### src/rtl/fifo_pkg.sv
// Shared types and width helpers for the first-word-fall-through FIFO.
package fifo_pkg;

    typedef enum logic [1:0] {
        FIFO_EMPTY,
        FIFO_PARTIAL,
        FIFO_FULL
    } fifo_state_e;

    function automatic int ptr_width(input int depth);
        return $clog2(depth);
    endfunction

    function automatic int count_width(input int depth);
        return $clog2(depth + 1);
    endfunction

endpackage

### src/rtl/fifo_ptr.sv
// Wrapping pointer with increment enable; wraps naturally at 2**WIDTH.
module fifo_ptr #(
    parameter int WIDTH = 2
) (
    input  logic             clk,
    input  logic             reset,
    input  logic             inc,
    output logic [WIDTH-1:0] ptr
);

    always_ff @(posedge clk) begin
        if (reset) begin
            ptr <= '0;
        end else if (inc) begin
            ptr <= ptr + 1'b1;
        end
    end

endmodule

### src/rtl/fwft_fifo.sv
// First-word-fall-through FIFO: head entry shown on dout with zero read latency,
// optional overwrite-oldest policy when written while full.
module fwft_fifo
    import fifo_pkg::*;
#(
    parameter int DATA_WIDTH = 8,
    parameter int DEPTH      = 4,
    parameter bit OVERWRITE  = 1'b1
) (
    input  logic                          clk,
    input  logic                          reset,
    input  logic [DATA_WIDTH-1:0]         din,
    input  logic                          wr,
    input  logic                          rd,
    output logic [DATA_WIDTH-1:0]         dout,
    output logic                          full,
    output logic                          empty,
    output logic [count_width(DEPTH)-1:0] count,
    output logic                          overflow,
    output logic                          underflow
);

    localparam int PW = ptr_width(DEPTH);
    localparam int CW = count_width(DEPTH);
    localparam logic [CW-1:0] DEPTH_C = CW'(DEPTH);

    logic [DATA_WIDTH-1:0] mem [DEPTH];
    logic [PW-1:0]         wptr;
    logic [PW-1:0]         rptr;
    logic [CW-1:0]         count_q;
    fifo_state_e           state;
    logic                  do_wr;
    logic                  do_rd;

    always_comb begin
        state = FIFO_PARTIAL;
        if (count_q == '0) begin
            state = FIFO_EMPTY;
        end else if (count_q == DEPTH_C) begin
            state = FIFO_FULL;
        end
    end

    assign empty = (state == FIFO_EMPTY);
    assign full  = (state == FIFO_FULL);
    assign count = count_q;
    assign dout  = empty ? '0 : mem[rptr];

    // A write while full either evicts the head (overwrite) or is dropped,
    // unless a paired read frees the slot in the same edge.
    assign do_wr = !reset && wr && (!full || rd || OVERWRITE);
    assign do_rd = !reset && ((rd && !empty) || (wr && !rd && full && OVERWRITE));

    fifo_ptr #(.WIDTH(PW)) u_wptr (
        .clk   (clk),
        .reset (reset),
        .inc   (do_wr),
        .ptr   (wptr)
    );

    fifo_ptr #(.WIDTH(PW)) u_rptr (
        .clk   (clk),
        .reset (reset),
        .inc   (do_rd),
        .ptr   (rptr)
    );

    always_ff @(posedge clk) begin
        if (do_wr) begin
            mem[wptr] <= din;
        end
    end

    always_ff @(posedge clk) begin
        if (reset) begin
            count_q   <= '0;
            overflow  <= 1'b0;
            underflow <= 1'b0;
        end else begin
            if (do_wr && !do_rd) begin
                count_q <= count_q + 1'b1;
            end else if (do_rd && !do_wr) begin
                count_q <= count_q - 1'b1;
            end
            overflow  <= wr && !rd && full;
            underflow <= rd && empty;
        end
    end

endmodule
### config.mk
export PLATFORM = ihp-sg13g2
export DESIGN_NAME = fwft_fifo
export DESIGN_NICKNAME = d
export VERILOG_FILES = /design/src/rtl/fifo_pkg.sv /design/src/rtl/fifo_ptr.sv /design/src/rtl/fwft_fifo.sv
export SDC_FILE = /design/constraint.sdc
export NUM_CORES = 1
export LEC_CHECK = 0
export ABC_CLOCK_PERIOD_IN_PS = 1200
export BUFFER_PORTS_ARGS = -buffer_cell sg13g2_buf_1
export CAP_MARGIN = 30
export CORE_UTILIZATION = 57
export DETAILED_ROUTE_END_ITERATION = 8
export HOLD_SLACK_MARGIN = 0.05
export PLACE_DENSITY = 0.81
export SKIP_CTS_REPAIR_TIMING = 1
export SLEW_MARGIN = 20
export SYNTH_ARGS = -nofsm -noshare
export SYNTH_HDL_FRONTEND = slang
export SYNTH_SLANG_ARGS = --single-unit
### constraint.sdc
create_clock -name clk -period 1.2 [get_ports clk]
set_clock_uncertainty 0.2 [all_clocks]
set_input_delay 0.06 -clock clk [delete_from_list [all_inputs] [get_ports clk]]
set_output_delay 0.06 -clock clk [all_outputs]
set_load 0.01 [all_outputs]
### After elaboration in Yosys (flattened, before gate mapping)

Memories as Yosys holds them, arrays and structs flattened. A register that Yosys moved wholly into a read port is not among the register bits.
Cells that the tools add are included.

| word-level totals | value |
|---|---|
| flip-flop bits (word level) | 9 |
| memory bits (writable) | 32 |
| memories | 1 |

Memory list:

| memory | depth | width | rd ports | clocked after memory_dff | write ports | line | RTL |
|---|---|---|---|---|---|---|---|
| mem | 4 | 8 | 1 | 1 | 1 | fwft_fifo.sv:27 | `logic [DATA_WIDTH-1:0] mem [DEPTH];` |

| cells by class | value |
|---|---|
| add/sub/neg operators | 4 |
| equality and inequality tests | 2 |
| multiplexer cells | 9 |
| reductions and logical operators | 17 |

Operators by type and width:

| cell | count |
|---|---|
| $logic_and 1x1->1 | 8 |
| $mux 2 | 4 |
| $mux 8 | 1 |
| $mux 3 | 2 |
| $logic_not 1->1 | 5 |
| $add 2x1->2 const B | 2 |
| $add 3x1->3 const B | 1 |
| $eq 3x3->1 const B | 1 |
| $logic_not 3->1 | 1 |
| $sub 3x1->3 const B | 1 |
| $eq 2x2->1 const B | 1 |
| $logic_not 2->1 | 1 |
| $mux 1 | 2 |
| $reduce_bool 2->1 | 1 |
| $logic_or 1x1->1 | 1 |

### Longest topological paths before layout

Gate-level depths: netlist of run 1.

| logic depth | value |
|---|---|
| depth after elaboration | 11 |
| gate-level depth with buffers | 5 |
| gate-level depth less buffers | 4 |

### Modules after synthesis

A second synthesis of run 1 with hierarchy kept.

| unflattened totals | value |
|---|---|
| cells, all modules | 149 |
| area total of the unflattened synthesis | 3,605.2 um^2 |

By module, submodules not included:

| module | instances | cells an instance | area each (um^2) | seq. area each (um^2) |
|---|---|---|---|---|
| fwft_fifo | 1 | 131 | 3,260.5 | 1,812.6 |
| fifo_ptr | 2 | 9 | 172.4 | 98.0 |

### Worst setup path after synthesis of run 1

Ideal clock, no wire load.

| path | value |
|---|---|
| kind | register -> register |
| start point | reg u_wptr.ptr[0] |
| end point | mem mem[3][0] |
| arrival | 766 ps |
| required time | 878 ps |
| setup slack | 112 ps |
| cell stages (with the launch flop) | 4 |
| clock period less this slack | 1,088 ps |
| cell sequence | dfrbpq_1 -> inv_1 -> nor3_2 -> mux2_1 |

RTL lines:

| what | line | RTL |
|---|---|---|
| start: declaration | fifo_ptr.sv:8 | `output logic [WIDTH-1:0] ptr` |
| start signal: assignment | fifo_ptr.sv:15 | `ptr <= ptr + 1'b1;` |
| end: declaration | fwft_fifo.sv:27 |  |

No word-level cell before the write port.

==> reports/metrics.csv, run 1 <==
metric;value;unit
status;completed;
wl_per_cell;26.2;µm
synth.largest_area_cell;dfrbpq_1;
cpLargestDelayFamily;flip-flops;
synth_top_area_share;57.8;%
routed_wirelength;6590;µm
r2r_cells;5;
fp.dieW;115;µm
metal3_wirelength;2550;µm
drc;0;
hold_path.class;flip-flop to flip-flop;
cp_max_fo;8;
grt_pass1_vias;1375;
max_slew_margin;89.9;%
r2r-start;count[2]$_SDFFE_PP0P_;
cp.depth;4;
timing.setup.tns;0;ns
max-clock-path-buffers;2;
final_cells;252;
fin_crit_sh;98.5;%
slew_violations;0;
ir_drop;0.00980;V
io_pins;27;
antenna_found_initial;0;
power.density;831;nW/µm²
finalHoldViolCount;0;
gp_congestion;0.469;
ant_nets;0;
syn_inst;141;
core-area;6020;µm²
endpoint;dout[3];
crit_path_max_incr_delay;0.22;ns
cts.clk_slew.worst_paths;0.04;ns
start_kind;flip-flop;
numPortBuffers;26;
diodes;0;
dp.cells;216;
synthTopCellsByArea;dfrbpq_1, mux2_1, mux4_1;
metal2_length;3700;µm
worstSetupEndpointType;output pin;
htree_levels;3;
dp_hpwl;4360;µm
cts_num_sinks;43;
whs;0.122;ns
track_usage;6.37;%
syn-cell-area;3640;µm²
drt-vias-per-instance;5.69;
die-height;115;µm
cts_made_buffers;9;
root_buffer;buf_4;
cts_tree;done;
arrival;0.92;ns
worst_pin_slew;0.254;ns
layout_setup_ws;0.0177;ns
dieArea;13200;µm²
finalSetupViolations;0;
start_util;60.5;%
nNetsFinal;261;
synth_commonest_cells;dfrbpq_1, mux2_1, mux4_1, nor2b_1, nor2_1;
r2r_setup_slack;0.03;ns
tap_cells;0;
drive_above_1_share;15.1;%
grt_overflow;0;
grt_pass1_wl;8780;µm
r2r_end;count[0]$_SDFFE_PP0P_;
rsz0062_at_grt;true;
via_count;1434;
fmax;846;MHz
clk_latency;0.22;ns
crit_required;0.94;ns
ys_ff_latch;43;
avgSynthCellArea;25.8;µm²
drv_cap;0;
dr_wl_metal4;343;µm
yosys_warnings;1;
p_leak;120;nW
grt_max_degree;9;
slowest_stage;dfrbpq_2;
areaGrowthSynthToFinish;28.5;%
first_iter_violations;70;
cp.buffers_inverters;2;
worst-setup-path-type;flip-flop to output pin;
drv_fanout;0;
rows;20;
critical_path.cell_chain;buf_16 > mux4_1 > nor2b_2 > buf_2;
synth_flop_cell;dfrbpq_1;
place_ws;0.0710;ns
fin_crit;1.18;ns
synth.distinct_cells;25;
drtPass1Iterations;5;
ys_seq_area_share;57.8;%
yosysMostFrequentCell;dfrbpq_1;
## cells in the final DEF (no fill, tap or decap), drive strengths merged
cell         synthesis  final
inv                  4      9
o21ai                4      4
buf                  5     53
nor4                 1      1
nand2b               1      1
tiehi                1     43
dlygate4sd3          0     16
nor2b                8      8
mux2                32     32
nand3                1      1
and3                 2      2
xnor2                2      2
a221oi               1      1
mux4                 8      8
xor2                 1      1
nor3                 6      6
a21oi                6      6
or3                  3      3
dfrbpq              43     43
nor2                 7      7
nand2                5      5
## report_power, final
group	switching, mW	internal (mW)
clock	0.326	0.288
combinational	0.253	0.473
sequential	0.143	2.41
## through the flow
step,power [mW],util [%],cell area (µm²)
2_1_floorplan,2.99,-,3950
3_3_place_gp,3.12,68.5,4130
3_5_place_dp,3.17,68.5,4130
4_1_cts,3.77,71.1,4280
5_1_grt,4.04,77.7,4680
6_report,3.89,77.7,4680
## how the worst min path moves through the flow
| stage | endpoint | cells past startpoint | slack [ns] | from |
|---|---|---|---|---|
| 4_1_cts | overflow$_SDFF_PP0_ | 2 | -0.14 | rd |
| 3_5_place_dp | underflow | 1 | 0.1 | underflow$_SDFF_PP0_ |
| 3_3_place_gp | mem[3][2]$_DFFE_PP_ | 2 | 0.09 | din[2] |
| 5_1_grt | mem[0][4]$_DFFE_PP_ | 1 | 0.13 | mem[0][4]$_DFFE_PP_ |
| 6_report | mem[0][7]$_DFFE_PP_ | 1 | 0.12 | mem[0][7]$_DFFE_PP_ |
| 2_1_floorplan | overflow$_SDFF_PP0_ | 1 | -0.08 | rd |
## layout make-up
class	instances	area (µm²)
tie	43	312
timing repair buffer	60	671
clock inverter	5	27.2
sequential	43	2120
multi-input combinational	88	1390
fill	226	1340
inverter	4	34.5
clock buffer	9	131
## kinds of logic after synthesis
kind of cell | Yosys count | share of synthesized area [%]
buffers and inverters | 9 | 4.08
AOI/OAI and AO/OA | 11 | 2.89
muxes | 40 | 24.3
other | 1 | 0.199
DFF | 43 | 57.8
and+or+nand+nor | 34 | 9.51
xor gates and xnor gates | 3 | 1.20
## layer usage
| metal | up-vias | global-route usage [%] | part of all wire (%) |
|---|---|---|---|
| Metal5 | - | 0 | 0 |
| Metal1 | 728 | - | - |
| Metal4 | 0 | 0 | 5.2 |
| Metal3 | 53 | 9.42 | 39 |
| Metal2 | 653 | 17.0 | 56 |
## registers in the layout, indices dropped and copies added (netlist names), named ones only
| register | flops |
|---|---|
| u_rptr.ptr | 2 |
| overflow | 1 |
| underflow | 1 |
| u_wptr.ptr | 2 |
| mem | 32 |
| count | 3 |
(Power assumes the default switching activity.)
==> run 2, diff against run 1 <==
--- a/config.mk
+++ b/config.mk
@@ -5,7 +5,7 @@
 export SDC_FILE = /design/constraint.sdc
 export NUM_CORES = 1
 export LEC_CHECK = 0
-export ABC_CLOCK_PERIOD_IN_PS = 1200
+export ABC_CLOCK_PERIOD_IN_PS = 1220
 export BUFFER_PORTS_ARGS = -buffer_cell sg13g2_buf_1
 export CAP_MARGIN = 30
 export CORE_UTILIZATION = 57
==> constraint.sdc (replaced) <==
create_clock -name clk -period 1.22 [get_ports clk]
set_clock_uncertainty 0.2 [all_clocks]
set_input_delay 0.061 -clock clk [delete_from_list [all_inputs] [get_ports clk]]
set_output_delay 0.061 -clock clk [all_outputs]
set_load 0.01 [all_outputs]
==> reports/metrics.csv, run 2 (same netlist as run 1, synthesis figures left out) <==
metric;value;unit
cp.buffers_inverters;2;
drv_cap;0;
nNetsFinal;257;
metal3_wirelength;2590;µm
largest_register_ffs;32;
start_kind;flip-flop;
cts_made_buffers;9;
status;completed;
final_cells;248;
ant_nets;0;
utilization;77.6;%
place_area;4130;µm²
htree_levels;3;
arrival;0.91;ns
dp.cells;216;
worstHoldStart;wr;
cp_max_fo;8;
max-clock-path-buffers;2;
drtPass1Iterations;4;
slew_violations;0;
switching_share;18.4;%
cts_tree;done;
r2r-start;u_wptr.ptr[0]$_SDFFE_PP0P_;
clk_latency;0.22;ns
fp.dieW;115;µm
worst_pin_slew;0.147;ns
fmax;852;MHz
critical_path.cell_chain;buf_16 > mux4_1 > nor2b_2 > buf_2;
io_pins;27;
routed_wirelength;6190;µm
finalHoldViolCount;0;
timing.setup.tns;0;ns
slowest_stage;mux4_1;
power.density;820;nW/µm²
antenna_found_initial;0;
track_usage;6.34;%
cpLargestDelayFamily;multiplexers;
max_slew_margin;94.2;%
grt_pass1_wl;8810;µm
crit_path_max_incr_delay;0.22;ns
first_iter_violations;61;
p_clk_share;15.9;%
core-area;6020;µm²
final_cell_mix;tiehi, dfrbpq_1, mux2_1;
areaGrowthSynthToFinish;28.2;%
grt_max_degree;9;
final_common_cell;tiehi;
dieArea;13200;µm²
grt_pass1_vias;1356;
ir_drop;0.00628;V
finalSetupViolations;0;
drt-vias-per-instance;5.65;
dr_wl_metal4;178;µm
numPortBuffers;26;
wl_per_cell;25.0;µm
p_leak;124;nW
drv_fanout;0;
fin_crit;1.17;ns
p_sw;0.705;mW
fin_crit_sh;96.2;%
via_count;1400;
worstSetupEndpointType;output pin;
dp_hpwl;4260;µm
diodes;0;
design_area;4670;µm²
p_seq_share;65.4;%
top_register;mem;
whs;0.0536;ns
drc;0;
p_int;3.13;mW
rows;20;
tap_cells;0;
grt_overflow;0;
start_util;60.5;%
metal2_length;3420;µm
cts_num_sinks;43;
cts.clk_slew.worst_paths;0.04;ns
crit_required;0.96;ns
gp_congestion;0.469;
p_comb_share;18.6;%
hold_path.class;input port to flip-flop;
die-height;115;µm
root_buffer;buf_4;
drive_above_1_share;14.9;%
worst-setup-path-type;flip-flop to output pin;
run 2: worst paths after layout:
check                          endpoint  slack [ns]  cells after the start
setup / recovery                dout[3]        0.05                      4
hold / removal    count[2]$_SDFFE_PP0P_        0.05                      5
setup reg to reg    mem[1][1]$_DFFE_PP_        0.07                      4
hold reg to reg     mem[3][6]$_DFFE_PP_        0.12                      1
run 2: worst min-delay path: stages:
cell	delay, ns
buf_1	0.12
nand2_1	0.08
nor2_1	0.07
nor2_1	0.06
nor4_1	0.05
run 2: power by group through the flow:
stage               Combinational (mW)  Clock [mW]  Sequential [mW]
detailed placement               0.584           0             2.53
finish                           0.714       0.610             2.51
global route                     0.769       0.670             2.53
floorplan                        0.470           0             2.47
CTS                              0.590       0.619             2.50
global placement                 0.563           0             2.50
run 2: metrics by stage:
step	setup WS, ns	power, mW
3_3_place_gp	0.128	3.07
5_1_grt	-0.0275	3.97
6_report	0.0464	3.83
2_1_floorplan	0.132	2.94
4_1_cts	-0.0455	3.71
3_5_place_dp	0.0755	3.11
run 2: final cells by class:
cell class,instances,area (µm²)
Sequential cell,43,2110
Multi-Input combinational cell,88,1400
Fill cell,207,1350
Timing Repair Buffer,56,653
Tie cell,43,312
Clock buffer,9,131
Inverter,4,34.5
Clock inverter,5,27.2
run 2: per-layer routing:
layer / track usage, % / vias to the layer above / part of all wire [%]
Metal5: 0 / - / 0
Metal4: 0 / 0 / 2.9
Metal3: 9.28 / 35 / 42
Metal2: 17.0 / 650 / 55
Metal1: - / 715 / -
==> run 3, diff against run 2 <==
--- a/config.mk
+++ b/config.mk
@@ -8,10 +8,11 @@
 export ABC_CLOCK_PERIOD_IN_PS = 1220
 export BUFFER_PORTS_ARGS = -buffer_cell sg13g2_buf_1
 export CAP_MARGIN = 30
-export CORE_UTILIZATION = 57
+export CORE_UTILIZATION = 55
+export CTS_BUF_LIST = sg13g2_buf_16
 export DETAILED_ROUTE_END_ITERATION = 8
 export HOLD_SLACK_MARGIN = 0.05
-export PLACE_DENSITY = 0.81
+export PLACE_DENSITY = 0.79
 export SKIP_CTS_REPAIR_TIMING = 1
 export SLEW_MARGIN = 20
 export SYNTH_ARGS = -nofsm -noshare
==> reports/metrics.csv, run 3 (same netlist as run 1, synthesis figures left out) <==
metric;value;unit
status;completed;
drc;0;
p_int;3.86;mW
timing.setup.tns;0;ns
switching_share;17.5;%
diodes;0;
hold_path.class;input port to flip-flop;
cts_made_buffers;9;
r2r_cells;6;
largest_register_ffs;32;
cp_max_fo;7;
worstSetupEndpointType;flip-flop;
power.density;976;nW/µm²
top_register;mem;
crit_required;1.02;ns
final_common_cell;tiehi;
drive_above_1_share;10.7;%
worstHoldStart;wr;
cts.clk_slew.worst_paths;0.02;ns
start_util;56.6;%
grt_max_degree;9;
track_usage;6.27;%
utilization;74.6;%
r2r-start;count[0]$_SDFFE_PP0P_;
cts_tree;done;
fillCellCount;252;
rows;21;
drtPass1Iterations;4;
worst_pin_slew;0.296;ns
grt_pass1_wl;9120;µm
rsz0062_at_grt;false;
finalHoldViolCount;0;
p_seq_share;53.7;%
drv_cap;0;
p_leak;143;nW
p_comb_share;13.6;%
dp_hpwl;4400;µm
areaGrowthSynthToFinish;31.8;%
fp.dieW;116;µm
final_cells;243;
finalSetupViolations;0;
ir_drop;0.00551;V
drv_fanout;0;
slew_violations;0;
metal3_wirelength;2510;µm
dr_wl_metal4;156;µm
clk_latency;0.16;ns
nNetsFinal;252;
first_iter_violations;87;
worst-setup-path-type;input port to flip-flop;
r2r_setup_slack;0.06;ns
ff_latch_area;2110;µm²
final_cell_mix;tiehi, dfrbpq_1, mux2_1, buf_1, dlygate4sd3_1;
whs_path_depth;4;
dp.cells;214;
routed_wirelength;6380;µm
p_sw;0.819;mW
p_clk_share;32.7;%
antenna_found_initial;0;
htree_levels;3;
gp_congestion;0.484;
core-area;6440;µm²
fmax;859;MHz
arrival;0.96;ns
ant_nets;0;
grt_overflow;0;
p_total;4.68;mW
max-clock-path-buffers;2;
die-height;116;µm
numPortBuffers;26;
tap_cells;0;
fin_crit_sh;95.4;%
via_count;1368;
dieArea;13500;µm²
wl_per_cell;26.3;µm
drt-vias-per-instance;5.63;
max_slew_margin;88.2;%
fin_crit;1.16;ns
min_to;count[0]$_SDFFE_PP0P_;
root_buffer;buf_16;
cts_num_sinks;43;
start_kind;input port;
metal2_length;3720;µm
grt_pass1_vias;1364;
io_pins;27;
multi_input_area;1390;µm²
-- run 3: changes by cell type in the layout (fill, tap and decap cells not counted), sizes merged --
cell         delta
buf             -1
dlygate4sd3     -4
-- run 3: how the worst max path moves through the flow --
stage / endpoint / slack (ns) / start
floorplan: mem[3][0]$_DFFE_PP_ / 0.13 / u_wptr.ptr[0]$_SDFFE_PP0P_
global route: dout[7] / 0.004 / flip-flop
finish: overflow$_SDFF_PP0_ / 0.06 / wr
detailed placement: u_rptr.ptr[1]$_SDFFE_PP0P_ / 0.05 / count[1]$_SDFFE_PP0P_
global placement: mem[0][0]$_DFFE_PP_ / 0.13 / wr
CTS: dout[5] / -0.04 / count[1]$_SDFFE_PP0P_
-- run 3: stage by stage --
step	hold WS [ns]	setup WS (ns)	cell area, µm²
floorplan	-0.0803	0.132	3950
global placement	0.0939	0.133	4130
detailed placement	0.0926	0.0491	4130
CTS	-0.0725	-0.0427	4560
global route	0.0968	0.00392	4800
finish	0.0860	0.0560	4800
-- run 3: area by class of cell --
cell class / instances / area share (%)
Sequential cell: 43 / 44.0
Inverter: 4 / 0.718
Multi-Input combinational cell: 88 / 28.9
Tie cell: 43 / 6.50
Timing Repair Buffer: 51 / 10.9
Clock buffer: 9 / 8.50
Clock inverter: 5 / 0.567
-- run 3: routing by layer --
metal / part of all wire, % / GRT usage, % / vias to the layer above
Metal1: - / - / 708
Metal2: 58 / 17.5 / 621
Metal3: 39 / 8.74 / 39
Metal4: 2.4 / 0 / 0
Metal5: 0 / 0 / -
-- run 3: worst max-delay path: stages --
cell and delay, ns:
buf_1 0.16, nand2_2 0.15, dlygate4sd3_1 0.44, nor3_1 0.16
-- run 3: power by group through the flow --
| stage | Combinational (mW) | Clock, mW | Sequential [mW] |
|---|---|---|---|
| 2_1_floorplan | 0.470 | 0 | 2.47 |
| 3_3_place_gp | 0.565 | 0 | 2.51 |
| 3_5_place_dp | 0.587 | 0 | 2.53 |
| 4_1_cts | 0.592 | 1.55 | 2.51 |
| 5_1_grt | 0.689 | 1.60 | 2.54 |
| 6_report | 0.637 | 1.53 | 2.52 |
